`config.mk`:
```
export PLATFORM = asap7
export DESIGN_NAME = cram_frame_loader
export DESIGN_NICKNAME = d
export VERILOG_FILES = /design/src/rtl/cram_frame_loader.sv
export SDC_FILE = /design/constraint.sdc
export NUM_CORES = 1
export LEC_CHECK = 0
export ABC_AREA = 1
export CAP_MARGIN = 25
export CORE_UTILIZATION = 40
export CORNER = WC
export DETAILED_ROUTE_END_ITERATION = 8
export DONT_BUFFER_PORTS = 1
export GPL_TIMING_DRIVEN = 0
export PLACE_DENSITY = 0.56
export SLEW_MARGIN = 20
export SYNTH_ARGS = -nofsm -noshare
export SYNTH_HDL_FRONTEND = slang
export SYNTH_SLANG_ARGS = --single-unit
```
`constraint.sdc`:
```
# times in ps, capacitances in fF
create_clock -name clk -period 680 [get_ports clk]
set_clock_uncertainty 10 [all_clocks]
set_input_delay 204 -clock clk [delete_from_list [all_inputs] [get_ports clk]]
set_output_delay 204 -clock clk [all_outputs]
set_load 10 [all_outputs]
```
`src/rtl/cram_frame_loader.sv`:
```
// Configuration-memory frame loader: assembles bitstream words into frames,
// writes them out one per strobe, and optionally checks a trailing CRC-16-CCITT.
module cram_frame_loader #(
  parameter  int DATA_W     = 8,
  parameter  int FRAME_W    = 64,
  parameter  int NUM_FRAMES = 16,
  parameter  int CRC_EN     = 1,
  localparam int AW         = (NUM_FRAMES > 1) ? $clog2(NUM_FRAMES) : 1
) (
  input  logic               clk,
  input  logic               rst_n,
  input  logic               start,
  input  logic               in_valid,
  input  logic [DATA_W-1:0]  in_data,
  output logic               in_ready,
  output logic               frame_we,
  output logic [AW-1:0]      frame_addr,
  output logic [FRAME_W-1:0] frame_data,
  output logic               busy,
  output logic               done,
  output logic               crc_err
);

  localparam int WPF  = FRAME_W / DATA_W;
  localparam int CRCW = 16 / DATA_W;
  localparam int MAXW = (WPF > CRCW) ? WPF : CRCW;
  localparam int WCW  = $clog2(MAXW + 1);
  // One extra bit lets the frame counter reach NUM_FRAMES without wrapping.
  localparam int FCW  = AW + 1;

  typedef enum logic [2:0] {
    S_IDLE,
    S_LOAD,
    S_WRITE,
    S_CRC,
    S_DONE
  } state_t;

  state_t             state_q, state_d;
  logic [FCW-1:0]     frame_cnt_q, frame_cnt_d;
  logic [WCW-1:0]     word_cnt_q, word_cnt_d;
  logic [FRAME_W-1:0] shift_q, shift_d;
  logic [15:0]        crc_q, crc_d;
  logic [15:0]        rx_crc_q, rx_crc_d;
  logic [AW-1:0]      frame_addr_q, frame_addr_d;
  logic [FRAME_W-1:0] frame_data_q, frame_data_d;
  logic               crc_err_q, crc_err_d;
  logic               accept;

  // MSB-first CRC-16-CCITT over one input word.
  function automatic logic [15:0] crc_step(input logic [15:0] c,
                                           input logic [DATA_W-1:0] d);
    logic [15:0] r;
    r = c;
    for (int i = DATA_W - 1; i >= 0; i--) begin
      if (r[15] ^ d[i]) r = (r << 1) ^ 16'h1021;
      else              r = r << 1;
    end
    return r;
  endfunction

  assign in_ready   = (state_q == S_LOAD) || (state_q == S_CRC);
  assign accept     = in_valid && in_ready;
  assign frame_we   = (state_q == S_WRITE);
  assign busy       = (state_q == S_LOAD) || (state_q == S_WRITE) || (state_q == S_CRC);
  assign done       = (state_q == S_DONE);
  assign crc_err    = crc_err_q;
  assign frame_addr = frame_addr_q;
  assign frame_data = frame_data_q;

  always_comb begin
    state_d      = state_q;
    frame_cnt_d  = frame_cnt_q;
    word_cnt_d   = word_cnt_q;
    shift_d      = shift_q;
    crc_d        = crc_q;
    rx_crc_d     = rx_crc_q;
    frame_addr_d = frame_addr_q;
    frame_data_d = frame_data_q;
    crc_err_d    = crc_err_q;

    case (state_q)
      S_IDLE, S_DONE: begin
        if (start) begin
          state_d     = S_LOAD;
          crc_err_d   = 1'b0;
          frame_cnt_d = '0;
          word_cnt_d  = '0;
          shift_d     = '0;
          rx_crc_d    = '0;
          crc_d       = 16'hFFFF;
        end
      end

      S_LOAD: begin
        if (accept) begin
          shift_d    = (shift_q << DATA_W) | FRAME_W'(in_data);
          crc_d      = crc_step(crc_q, in_data);
          word_cnt_d = word_cnt_q + 1'b1;
          if (word_cnt_q == WCW'(WPF - 1)) begin
            state_d      = S_WRITE;
            frame_data_d = shift_d;
            frame_addr_d = frame_cnt_q[AW-1:0];
          end
        end
      end

      S_WRITE: begin
        word_cnt_d  = '0;
        frame_cnt_d = frame_cnt_q + 1'b1;
        if (frame_cnt_q == FCW'(NUM_FRAMES - 1)) begin
          state_d = (CRC_EN != 0) ? S_CRC : S_DONE;
        end else begin
          state_d = S_LOAD;
        end
      end

      S_CRC: begin
        if (accept) begin
          rx_crc_d   = (rx_crc_q << DATA_W) | 16'(in_data);
          word_cnt_d = word_cnt_q + 1'b1;
          if (word_cnt_q == WCW'(CRCW - 1)) begin
            crc_err_d = (rx_crc_d != crc_q);
            state_d   = S_DONE;
          end
        end
      end

      default: state_d = S_IDLE;
    endcase
  end

  always_ff @(posedge clk or negedge rst_n) begin
    if (!rst_n) begin
      state_q      <= S_IDLE;
      frame_cnt_q  <= '0;
      word_cnt_q   <= '0;
      shift_q      <= '0;
      crc_q        <= '0;
      rx_crc_q     <= '0;
      frame_addr_q <= '0;
      frame_data_q <= '0;
      crc_err_q    <= 1'b0;
    end else begin
      state_q      <= state_d;
      frame_cnt_q  <= frame_cnt_d;
      word_cnt_q   <= word_cnt_d;
      shift_q      <= shift_d;
      crc_q        <= crc_d;
      rx_crc_q     <= rx_crc_d;
      frame_addr_q <= frame_addr_d;
      frame_data_q <= frame_data_d;
      crc_err_q    <= crc_err_d;
    end
  end

endmodule

```
==> metrics.md, run 1 <==
| Metric | Value |
|---|---|
| Failing checks | max-slew violations |
| TritonCTS buffer count | 17 |
| TritonRoute pass-1 iters | 4 |
| M3 WL post-DR | 1.05 mm |
| CTS Buffer Depth | 2 |
| Setup Crit Path Kind | register to output pin |
| Clk pin slew, worst setup/hold paths | 26 ps |
| Core Region | 273 um2 |
| Drt via density | 6.52 |
| M3 GRT Util | 15.7% |
| Largest area contributor in the netlist | DFFASRHQNx1 |
| Reg2reg start | state_q[2]$_DFFE_PN0P_ |
| Routed WL per cell | 2.07 um |
| Clk sink count | 161 |
| Iter 0 DRT Violations | 116 |
| TritonCTS clock tree | done |
| Status | finished with violations |
| Final Max Slew Viols | 43 |
| Least-Margin Pin Slew | 353 ps |
| Peak supply drop | 2460 uV |
| Hold Crit Class | primary input to asynchronous set/reset pin |
| Tcrit/Tclk final | 92.6% |
| Syn Area/Cell | 0.166 um2 |
| Synthesized area | 111 um2 |
| Final Util | 46.6% |
| Post-Syn Instances | 667 |
| Tot GR Track Use | 7.47% |
| WL M4 | 156 um |
| CP max FO | 6 |
| Die area | 347 um2 |
| M2 GRT Util | 16.7% |
| Final setup vio count | 0 |
| Gr ovfl total | 0 |
| DP HPWL | 1.48 mm |
| Slew HR | -10.2% |
| Post-CTS Setup Bufs | 0 |
| Post-synthesis sequential area ratio | 55.2% |
| Leakage | 1180 nW |
| First-pass GRT wire length | 3.27 mm |
| Reg2Reg Setup Slack | 135 ps |
| Antenna viol nets, final | 0 |
| Crit-path cells | INVx1, AND3x1, BUFx3 |
| Yosys warnings | 1 |
| Critical path origin | state_q[1]$_DFFE_PN0P_ |
| Arrival time worst endpoint | 415 ps |
| Most frequent cell after synthesis | DFFASRHQNx1 |
| Total power | 0.765 mW |
| Synth Register Bits | 161 |
| Slack of the critical path | 50.6 ps |
| Max Fclk | 1590 MHz |
| Nets@finish | 858 |
| DRC viols | 0 |
| Crit-path slowest cell | DFFASRHQNx1 |
| DRT M2 WL | 767 um |
| Row count | 61 |
| Top cell type's share of synthesized area | 55.2% |
| Starting density of the core | 40.5% |
| Setup tns final | 0 ps |
| Synth cell types | 29 |
| Skew-Pair Late Insertion Delay | 126 ps |
| DP Area | 121 um2 |
| Resize count post-CTS | 0 |
| Crit path time final | 629 ps |
| Vias in the first global route | 6104 |
| RePlAce Congestion | 0.549 |
| Die Ht | 18.6 um |
| RSZ-0062 raised after global routing | false |
| CP Launch Type | register |
| # hold bufs at CTS | 0 |
| Fill cell count | 1368 |
| Asr flop ratio synth | 100% |
| Routed vias | 6395 |
| Synthesis-to-finish area growth | 15.0% |
| M4 usage | 2.57% |
| Diode count | 0 |
| Chip width | 18.6 um |
| Post-place setup slack | 133 ps |
| CP Capture Type | output pin |
| Critical path's largest stage delay | 125 ps |
| Ranking of synthesized cells by area | DFFASRHQNx1, OAI22x1, NOR2x1, INVx1, AO21x2 |
| Top post-synthesis cells by count | DFFASRHQNx1, INVx1, NOR2x1, OAI22x1, NAND2x1 |
| PwrDens | 6020 nW/um2 |
| Finished layout cell area | 127 um2 |
| H-Tree Depth | 4 |
| Clock Tree Root | BUFx4 |
| Final hold vios | 0 |
| Post-synth top flop | DFFASRHQNx1 |
| Largest net degree at the start of global routing | 162 |
| Port Buffers | 0 |
| Ports | 85 |
| Max_cap viols | 0 |
| GR peak layer | M2 |
| DRT Wirelength | 2.03 mm |
| Worst Path Required | 466 ps |
| Fraction of layout cells with a size suffix above 1 | 20.3% |
==> cells in the final DEF (no fill, tap or decap), drive strengths merged <==
| master | netlist | routed |
|---|---|---|
| CKINVDC | 0 | 5 |
| BUF | 31 | 49 |
| AND3 | 6 | 6 |
| TIEHI | 1 | 161 |
| XOR2 | 21 | 21 |
| AOI211 | 1 | 1 |
| OAI22 | 58 | 58 |
| DFFASRHQN | 161 | 161 |
| OR3 | 17 | 17 |
| AO21 | 72 | 72 |
| INV | 99 | 108 |
| AOI22 | 6 | 6 |
| NOR2 | 84 | 84 |
| NOR3 | 1 | 1 |
| NAND3 | 1 | 1 |
| XNOR2 | 14 | 14 |
| NAND2 | 43 | 43 |
| OAI21 | 8 | 8 |
| AOI21 | 15 | 15 |
| OA21 | 13 | 13 |
| AND2 | 15 | 15 |
==> flip-flops by register name, summed over array words and instances (netlist names) <==
register,flops
crc_err,1
crc_q,16
frame_addr,4
frame_cnt_q,5
frame_data,64
rx_crc_q,8
shift_q,56
state_q,3
word_cnt_q,4
==> where the power goes <==
group	internal [mW]	switching (mW)
clock network	0.0964	0.0925
logic	0.103	0.203
registers	0.223	0.0454
total	0.423	0.341
==> critical path: cells and delay by family (launching register included) <==
family,cells,cell delay (ps)
simple gates,1,49
flops,1,125
buf+inv,2,114
==> layout make-up <==
type,count,area (um2),share of cell area [%]
plain buffers,31,4.04,3.18
clock buffers,18,3.57,2.81
clock inverters,14,2.45,1.93
inverters,99,4.40,3.46
multi-input cells,375,41.1,32.3
flip-flops and latches,161,61.0,48.0
well taps,122,3.56,2.80
tie cells,161,7.04,5.54
==> metal layers <==
layer	part of all wire (%)	vias up
M1	-	2341
M2	38	3691
M3	52	304
M4	7.7	59
M5	2.8	0
M6	0	0
M7	0	-
==> through the flow <==
step / instances / hold slack [ps]
floorplan: 827 / 68.1
global route: 981 / 28.9
global placement: 949 / 71.0
CTS: 981 / 35.1
detailed placement: 949 / 73.4
finish: 981 / 40.1
==> worst paths after layout <==
path	endpoint	cells after the start
max in group asynchronous	frame_data[53]$_DFFE_PN0P_	0
worst min register to register	frame_cnt_q[4]$_DFFE_PN0P_	1
min in group clk	frame_cnt_q[4]$_DFFE_PN0P_	1
worst max-delay path	frame_we	3
worst max register to register	frame_data[55]$_DFFE_PN0P_	8
worst min-delay path	frame_data[49]$_DFFE_PN0P_	0
==> cells by family (layout without fill, tap and decap cells) <==
family | Yosys count | after routing | share of synthesized area, %
simple gates | 167 | 167 | 13.6
xor+xnor | 35 | 35 | 5.08
flops | 161 | 161 | 55.2
compound gates | 173 | 173 | 18.4
other cells | 1 | 161 | 0.0396
buf+inv | 130 | 162 | 7.63
(Power assumes the default switching activity.)
==> inputs of run 2 (changes only) <==
--- a/config.mk
+++ b/config.mk
@@ -6,9 +6,9 @@
 export NUM_CORES = 1
 export LEC_CHECK = 0
 export ABC_AREA = 1
-export CAP_MARGIN = 25
 export CORE_UTILIZATION = 40
 export CORNER = WC
+export CTS_BUF_LIST = BUFx4_ASAP7_75t_R BUFx8_ASAP7_75t_R
 export DETAILED_ROUTE_END_ITERATION = 8
 export DONT_BUFFER_PORTS = 1
 export GPL_TIMING_DRIVEN = 0
==> run 2 against run 1 <==
Compared with the run above: the run still ends with max-slew violations unresolved; total power shrank 3.2%; global-route usage barely moved; sequential share of layout area up 0.23 points; final area decreased by 0.48%; clock power shrank 13%; die area unchanged; cell count is the same; hold slack improved by 6.9 ps; wire length unchanged; first-iteration DRC count is 18% higher; critical path type unchanged; largest cell class unchanged.
==> metrics.md, run 2 (synthesized netlist as in run 1, its figures left out) <==
| Metric | Value |
|---|---|
| Final Max Slew Viols | 78 |
| CP Launch Type | register |
| Crit path time final | 622 ps |
| DP HPWL | 1.48 mm |
| Die Ht | 18.6 um |
| Reg2Reg Setup Slack | 134 ps |
| Setup tns final | 0 ps |
| Port Buffers | 0 |
| Switching share of total power | 45.7% |
| Hold Crit Class | primary input to asynchronous set/reset pin |
| Final setup vio count | 0 |
| Setup Crit Path Kind | register to output pin |
| Clock power share | 22.2% |
| Combinational share of power | 41.6% |
| Post-CTS Setup Bufs | 0 |
| DRT Wirelength | 2.03 mm |
| DRT M2 WL | 768 um |
| Max_cap viols | 0 |
| Die area | 347 um2 |
| Synthesis-to-finish area growth | 14.4% |
| Critical path origin | state_q[1]$_DFFE_PN0P_ |
| NetSw | 0.338 mW |
| Row count | 61 |
| Final hold vios | 0 |
| WHS | 47.0 ps |
| Clock Tree Root | BUFx4 |
| Capture point of the critical path | frame_we |
| Chip width | 18.6 um |
| R2R cell count | 8 |
| Critical path's largest stage delay | 126 ps |
| Fraction of layout cells with a size suffix above 1 | 20.3% |
| Gr ovfl total | 0 |
| Drt via density | 6.49 |
| Peak supply drop | 2180 uV |
| TritonCTS clock tree | done |
| Max Fclk | 1610 MHz |
| Reg2reg start | state_q[2]$_DFFE_PN0P_ |
| Number of cells after detailed placement | 949 |
| Ports | 85 |
| PwrDens | 5860 nW/um2 |
| Status | finished with violations |
| Starting density of the core | 40.5% |
| Internal power | 0.402 mW |
| CP Capture Type | output pin |
| Number of flip-flops in the largest register | 64 |
| Fin cells | 981 |
| Share of power burned in registers | 36.2% |
| Diode count | 0 |
| Worst Path Required | 466 ps |
| Routed vias | 6362 |
| Largest net degree at the start of global routing | 162 |
| Antenna viol nets, final | 0 |
| Vias in the first global route | 6107 |
| CTS Buffer Depth | 2 |
| Crit-path cells | INVx1, AND3x1, BUFx3 |
| Critical path depth | 3 |
| RePlAce Congestion | 0.549 |
| WP buf/inv | 2 |
| Tcrit/Tclk final | 91.5% |
| TritonCTS buffer count | 17 |
| WL M4 | 152 um |
| CP max FO | 6 |
| Slew HR | -22.5% |
| Iter 0 DRT Violations | 137 |
| Most frequent cells in the layout | DFFASRHQNx1, TIEHIx1, INVx1, NOR2x1, OAI22x1 |
| Clk sink count | 161 |
| Arrival time worst endpoint | 408 ps |
| Skew-Pair Late Insertion Delay | 118 ps |
| TritonRoute pass-1 iters | 4 |
| Clk pin slew, worst setup/hold paths | 28 ps |
| Crit-path slowest cell | DFFASRHQNx1 |
| # hold bufs at CTS | 0 |
| Least-Margin Pin Slew | 392 ps |
| Core Region | 273 um2 |
| Delay-heaviest family, CP | flip-flops |
| H-Tree Depth | 4 |
| FF-to-FF End | frame_data[55]$_DFFE_PN0P_ |
| Failing checks | max-slew violations |
| M3 WL post-DR | 1.05 mm |
| Routed WL per cell | 2.07 um |
| RSZ-0062 raised after global routing | false |
| Tot GR Track Use | 7.47% |
| DRC viols | 0 |
| Nets@finish | 858 |
| Resize count post-CTS | 0 |
| Leakage | 1170 nW |
| First-pass GRT wire length | 3.26 mm |
-- run 2: cell types whose count changed in the layout (fill, tap and decap cells not counted) --
| cell | change |
|---|---|
| BUFx10 | -17 |
| BUFx8 | +16 |
| INVx2 | +1 |
-- run 2: worst min-delay path by stage --
stage / endpoint / cells past startpoint / startpoint / slack (ps)
after global placement: frame_cnt_q[4]$_DFFE_PN0P_ / 1 / frame_cnt_q[4]$_DFFE_PN0P_ / 71
final: frame_data[49]$_DFFE_PN0P_ / 0 / rst_n / 47
after floorplan: frame_cnt_q[4]$_DFFE_PN0P_ / 1 / frame_cnt_q[4]$_DFFE_PN0P_ / 68
after CTS: frame_data[35]$_DFFE_PN0P_ / 0 / rst_n / 42
after detailed placement: frame_cnt_q[4]$_DFFE_PN0P_ / 1 / frame_cnt_q[4]$_DFFE_PN0P_ / 73
after global routing: frame_data[49]$_DFFE_PN0P_ / 0 / rst_n / 35
-- run 2: stage by stage --
step	worst slack [ps]	power, mW	cell area (um2)	util (%)
6_report	57.9	0.741	127	46.3
5_1_grt	33.2	0.769	127	46.3
4_1_cts	51.9	0.747	127	46.3
3_5_place_dp	133	0.581	121	44.4
3_3_place_gp	130	0.578	121	44.4
2_1_floorplan	192	0.549	118	-
-- run 2: final cells by class --
cell class	count	area (um2)
tie	161	7.04
fill	1381	147
tap	122	3.56
buffer	31	4.04
inverter	99	4.40
sequential	161	61.0
clock inverter	15	2.51
clock buffer	17	2.90
multi-input combinational	375	41.1
-- run 2: power groups by stage --
stage / Combinational, mW / Sequential [mW] / Clock, mW
detailed placement: 0.309 / 0.273 / 0
global placement: 0.306 / 0.272 / 0
global route: 0.321 / 0.272 / 0.175
CTS: 0.310 / 0.269 / 0.168
finish: 0.308 / 0.269 / 0.165
floorplan: 0.285 / 0.264 / 0
-- run 2: routing by layer --
metal | GRT usage, % | share of wire, % | vias to the layer above
M7 | 0 | 0 | -
M6 | 0 | 0 | 0
M4 | 2.61 | 7.5 | 62
M5 | 1.64 | 2.8 | 0
M2 | 16.7 | 38 | 3663
M3 | 15.7 | 52 | 296
M1 | - | - | 2341
==> inputs of run 3 (changes only) <==
--- a/config.mk
+++ b/config.mk
@@ -12,7 +12,8 @@
 export DETAILED_ROUTE_END_ITERATION = 8
 export DONT_BUFFER_PORTS = 1
 export GPL_TIMING_DRIVEN = 0
-export PLACE_DENSITY = 0.56
+export HOLD_SLACK_MARGIN = 2.0
+export PLACE_DENSITY = 0.62
 export SLEW_MARGIN = 20
 export SYNTH_ARGS = -nofsm -noshare
 export SYNTH_HDL_FRONTEND = slang
==> run 3 against run 2 <==
Compared with the run above: the run now ends clean; final area down 0.65%; clock power about the same; cell count is the same; global-route usage shrank 0.096 points; sequential power barely moved; critical path type unchanged; highest routed layer unchanged.
==> metrics.md, run 3 (synthesized netlist as in run 1, its figures left out) <==
| Metric | Value |
|---|---|
| Slack of the critical path | 49.4 ps |
| WP buf/inv | 2 |
| Max Fclk | 1590 MHz |
| Core Region | 273 um2 |
| Leakage | 1170 nW |
| DP HPWL | 1.43 mm |
| First-pass GRT wire length | 3.22 mm |
| TritonRoute pass-1 iters | 4 |
| Arrival time worst endpoint | 417 ps |
| Most frequent cells in the layout | DFFASRHQNx1, TIEHIx1, INVx1, NOR2x1, OAI22x1 |
| CTS Buffer Depth | 2 |
| Final Max Slew Viols | 0 |
| RSZ-0062 raised after global routing | false |
| M3 WL post-DR | 1.01 mm |
| Post-place setup slack | 130 ps |
| R2R cell count | 8 |
| CP Capture Type | output pin |
| Synthesis-to-finish area growth | 13.7% |
| DP Area | 121 um2 |
| Diode count | 0 |
| Drt via density | 6.44 |
| Clk pin slew, worst setup/hold paths | 28 ps |
| Reg2reg start | state_q[2]$_DFFE_PN0P_ |
| Slew HR | 41.2% |
| DRC viols | 0 |
| Setup Crit Path Kind | register to output pin |
| Chip width | 18.6 um |
| TritonCTS buffer count | 17 |
| Fin cells | 981 |
| Max_cap viols | 0 |
| Gr ovfl total | 0 |
| Final setup vio count | 0 |
| Crit path time final | 631 ps |
| Least-Margin Pin Slew | 188 ps |
| Finished layout cell area | 126 um2 |
| Tot GR Track Use | 7.37% |
| PwrDens | 5880 nW/um2 |
| Clk sink count | 161 |
| # hold bufs at CTS | 0 |
| Clock Tree Root | BUFx4 |
| Antenna viol nets, final | 0 |
| Status | finished clean |
| Delay-heaviest family, CP | flip-flops |
| DRT M2 WL | 790 um |
| Final Util | 46.0% |
| Die area | 347 um2 |
| Port Buffers | 0 |
| Skew-Pair Late Insertion Delay | 118 ps |
| WL M4 | 160 um |
| Routed vias | 6318 |
| H-Tree Depth | 4 |
| Worst Path Required | 466 ps |
| FF-to-FF End | frame_data[60]$_DFFE_PN0P_ |
| Iter 0 DRT Violations | 183 |
| Die Ht | 18.6 um |
| Hold Crit Class | primary input to asynchronous set/reset pin |
| Final hold vios | 0 |
| Peak supply drop | 1980 uV |
| Reg2Reg Setup Slack | 136 ps |
| WHS | 44.7 ps |
| Number of flip-flops in the largest register | 64 |
| Fill cell count | 1392 |
| Tcrit/Tclk final | 92.7% |
| Setup tns final | 0 ps |
| Nets@finish | 858 |
| Fraction of layout cells with a size suffix above 1 | 20.3% |
| CP Launch Type | register |
| Crit-path cells | INVx1, AND3x1, BUFx3 |
| Total power | 0.740 mW |
| Row count | 61 |
| Ports | 85 |
| TritonCTS clock tree | done |
| CP max FO | 6 |
| Routed WL per cell | 2.04 um |
| Post-CTS Setup Bufs | 0 |
| Largest net degree at the start of global routing | 162 |
| DRT Wirelength | 2.01 mm |
| Vias in the first global route | 5872 |
| Crit-path slowest cell | DFFASRHQNx1 |
| Critical path's largest stage delay | 128 ps |
| Resize count post-CTS | 0 |
| Number of cells after detailed placement | 949 |
| RePlAce Congestion | 0.535 |
| Starting density of the core | 40.5% |
==> run 3: changes by cell type in the layout (fill, tap and decap cells not counted) <==
cell / previous run / this run
BUFx8: 16 / 17
CKINVDCx5p33: 4 / 1
CKINVDCx8: 1 / 0
INVx3: 3 / 2
INVx4: 2 / 6
INVx5: 3 / 2
INVx6: 2 / 3
==> run 3: per-layer routing <==
layer | GRT usage (%) | vias up | share of wire (%)
M1 | - | 2341 | -
M2 | 17.2 | 3645 | 39
M3 | 14.9 | 275 | 50
M4 | 2.57 | 57 | 8.0
M5 | 1.53 | 0 | 2.4
M6 | 0 | 0 | 0
M7 | 0 | - | 0
==> run 3: how the worst max path moves through the flow <==
stage / from / to / slack (ps) / cells past startpoint
finish: state_q[1]$_DFFE_PN0P_ / frame_we / 49 / 3
global route: state_q[1]$_DFFE_PN0P_ / frame_we / 25 / 3
CTS: state_q[1]$_DFFE_PN0P_ / frame_we / 45 / 3
detailed placement: in_valid / frame_data[60]$_DFFE_PN0P_ / 130 / 6
global placement: in_valid / frame_data[60]$_DFFE_PN0P_ / 131 / 6
floorplan: in_valid / frame_data[21]$_DFFE_PN0P_ / 192 / 6
==> run 3: power breakdown <==
part           switching, mW  internal [mW]  total, mW  leakage, nW
Combinational          0.202          0.103      0.307          768
Clock                 0.0870         0.0773      0.164         79.4
Sequential            0.0458          0.223      0.269          318
Total                  0.335          0.404      0.740         1170
==> run 3: area by class of cell <==
class                   instances  area [um2]  area share, %
multi-input cells             375        41.1           32.7
flip-flops and latches        161        61.0           48.5
clock buffers                  18        3.08           2.45
clock inverters                14        1.52           1.21
inverters                      99        4.40           3.50
well taps                     122        3.56           2.83
plain buffers                  31        4.04           3.21
tie cells                     161        7.04           5.60
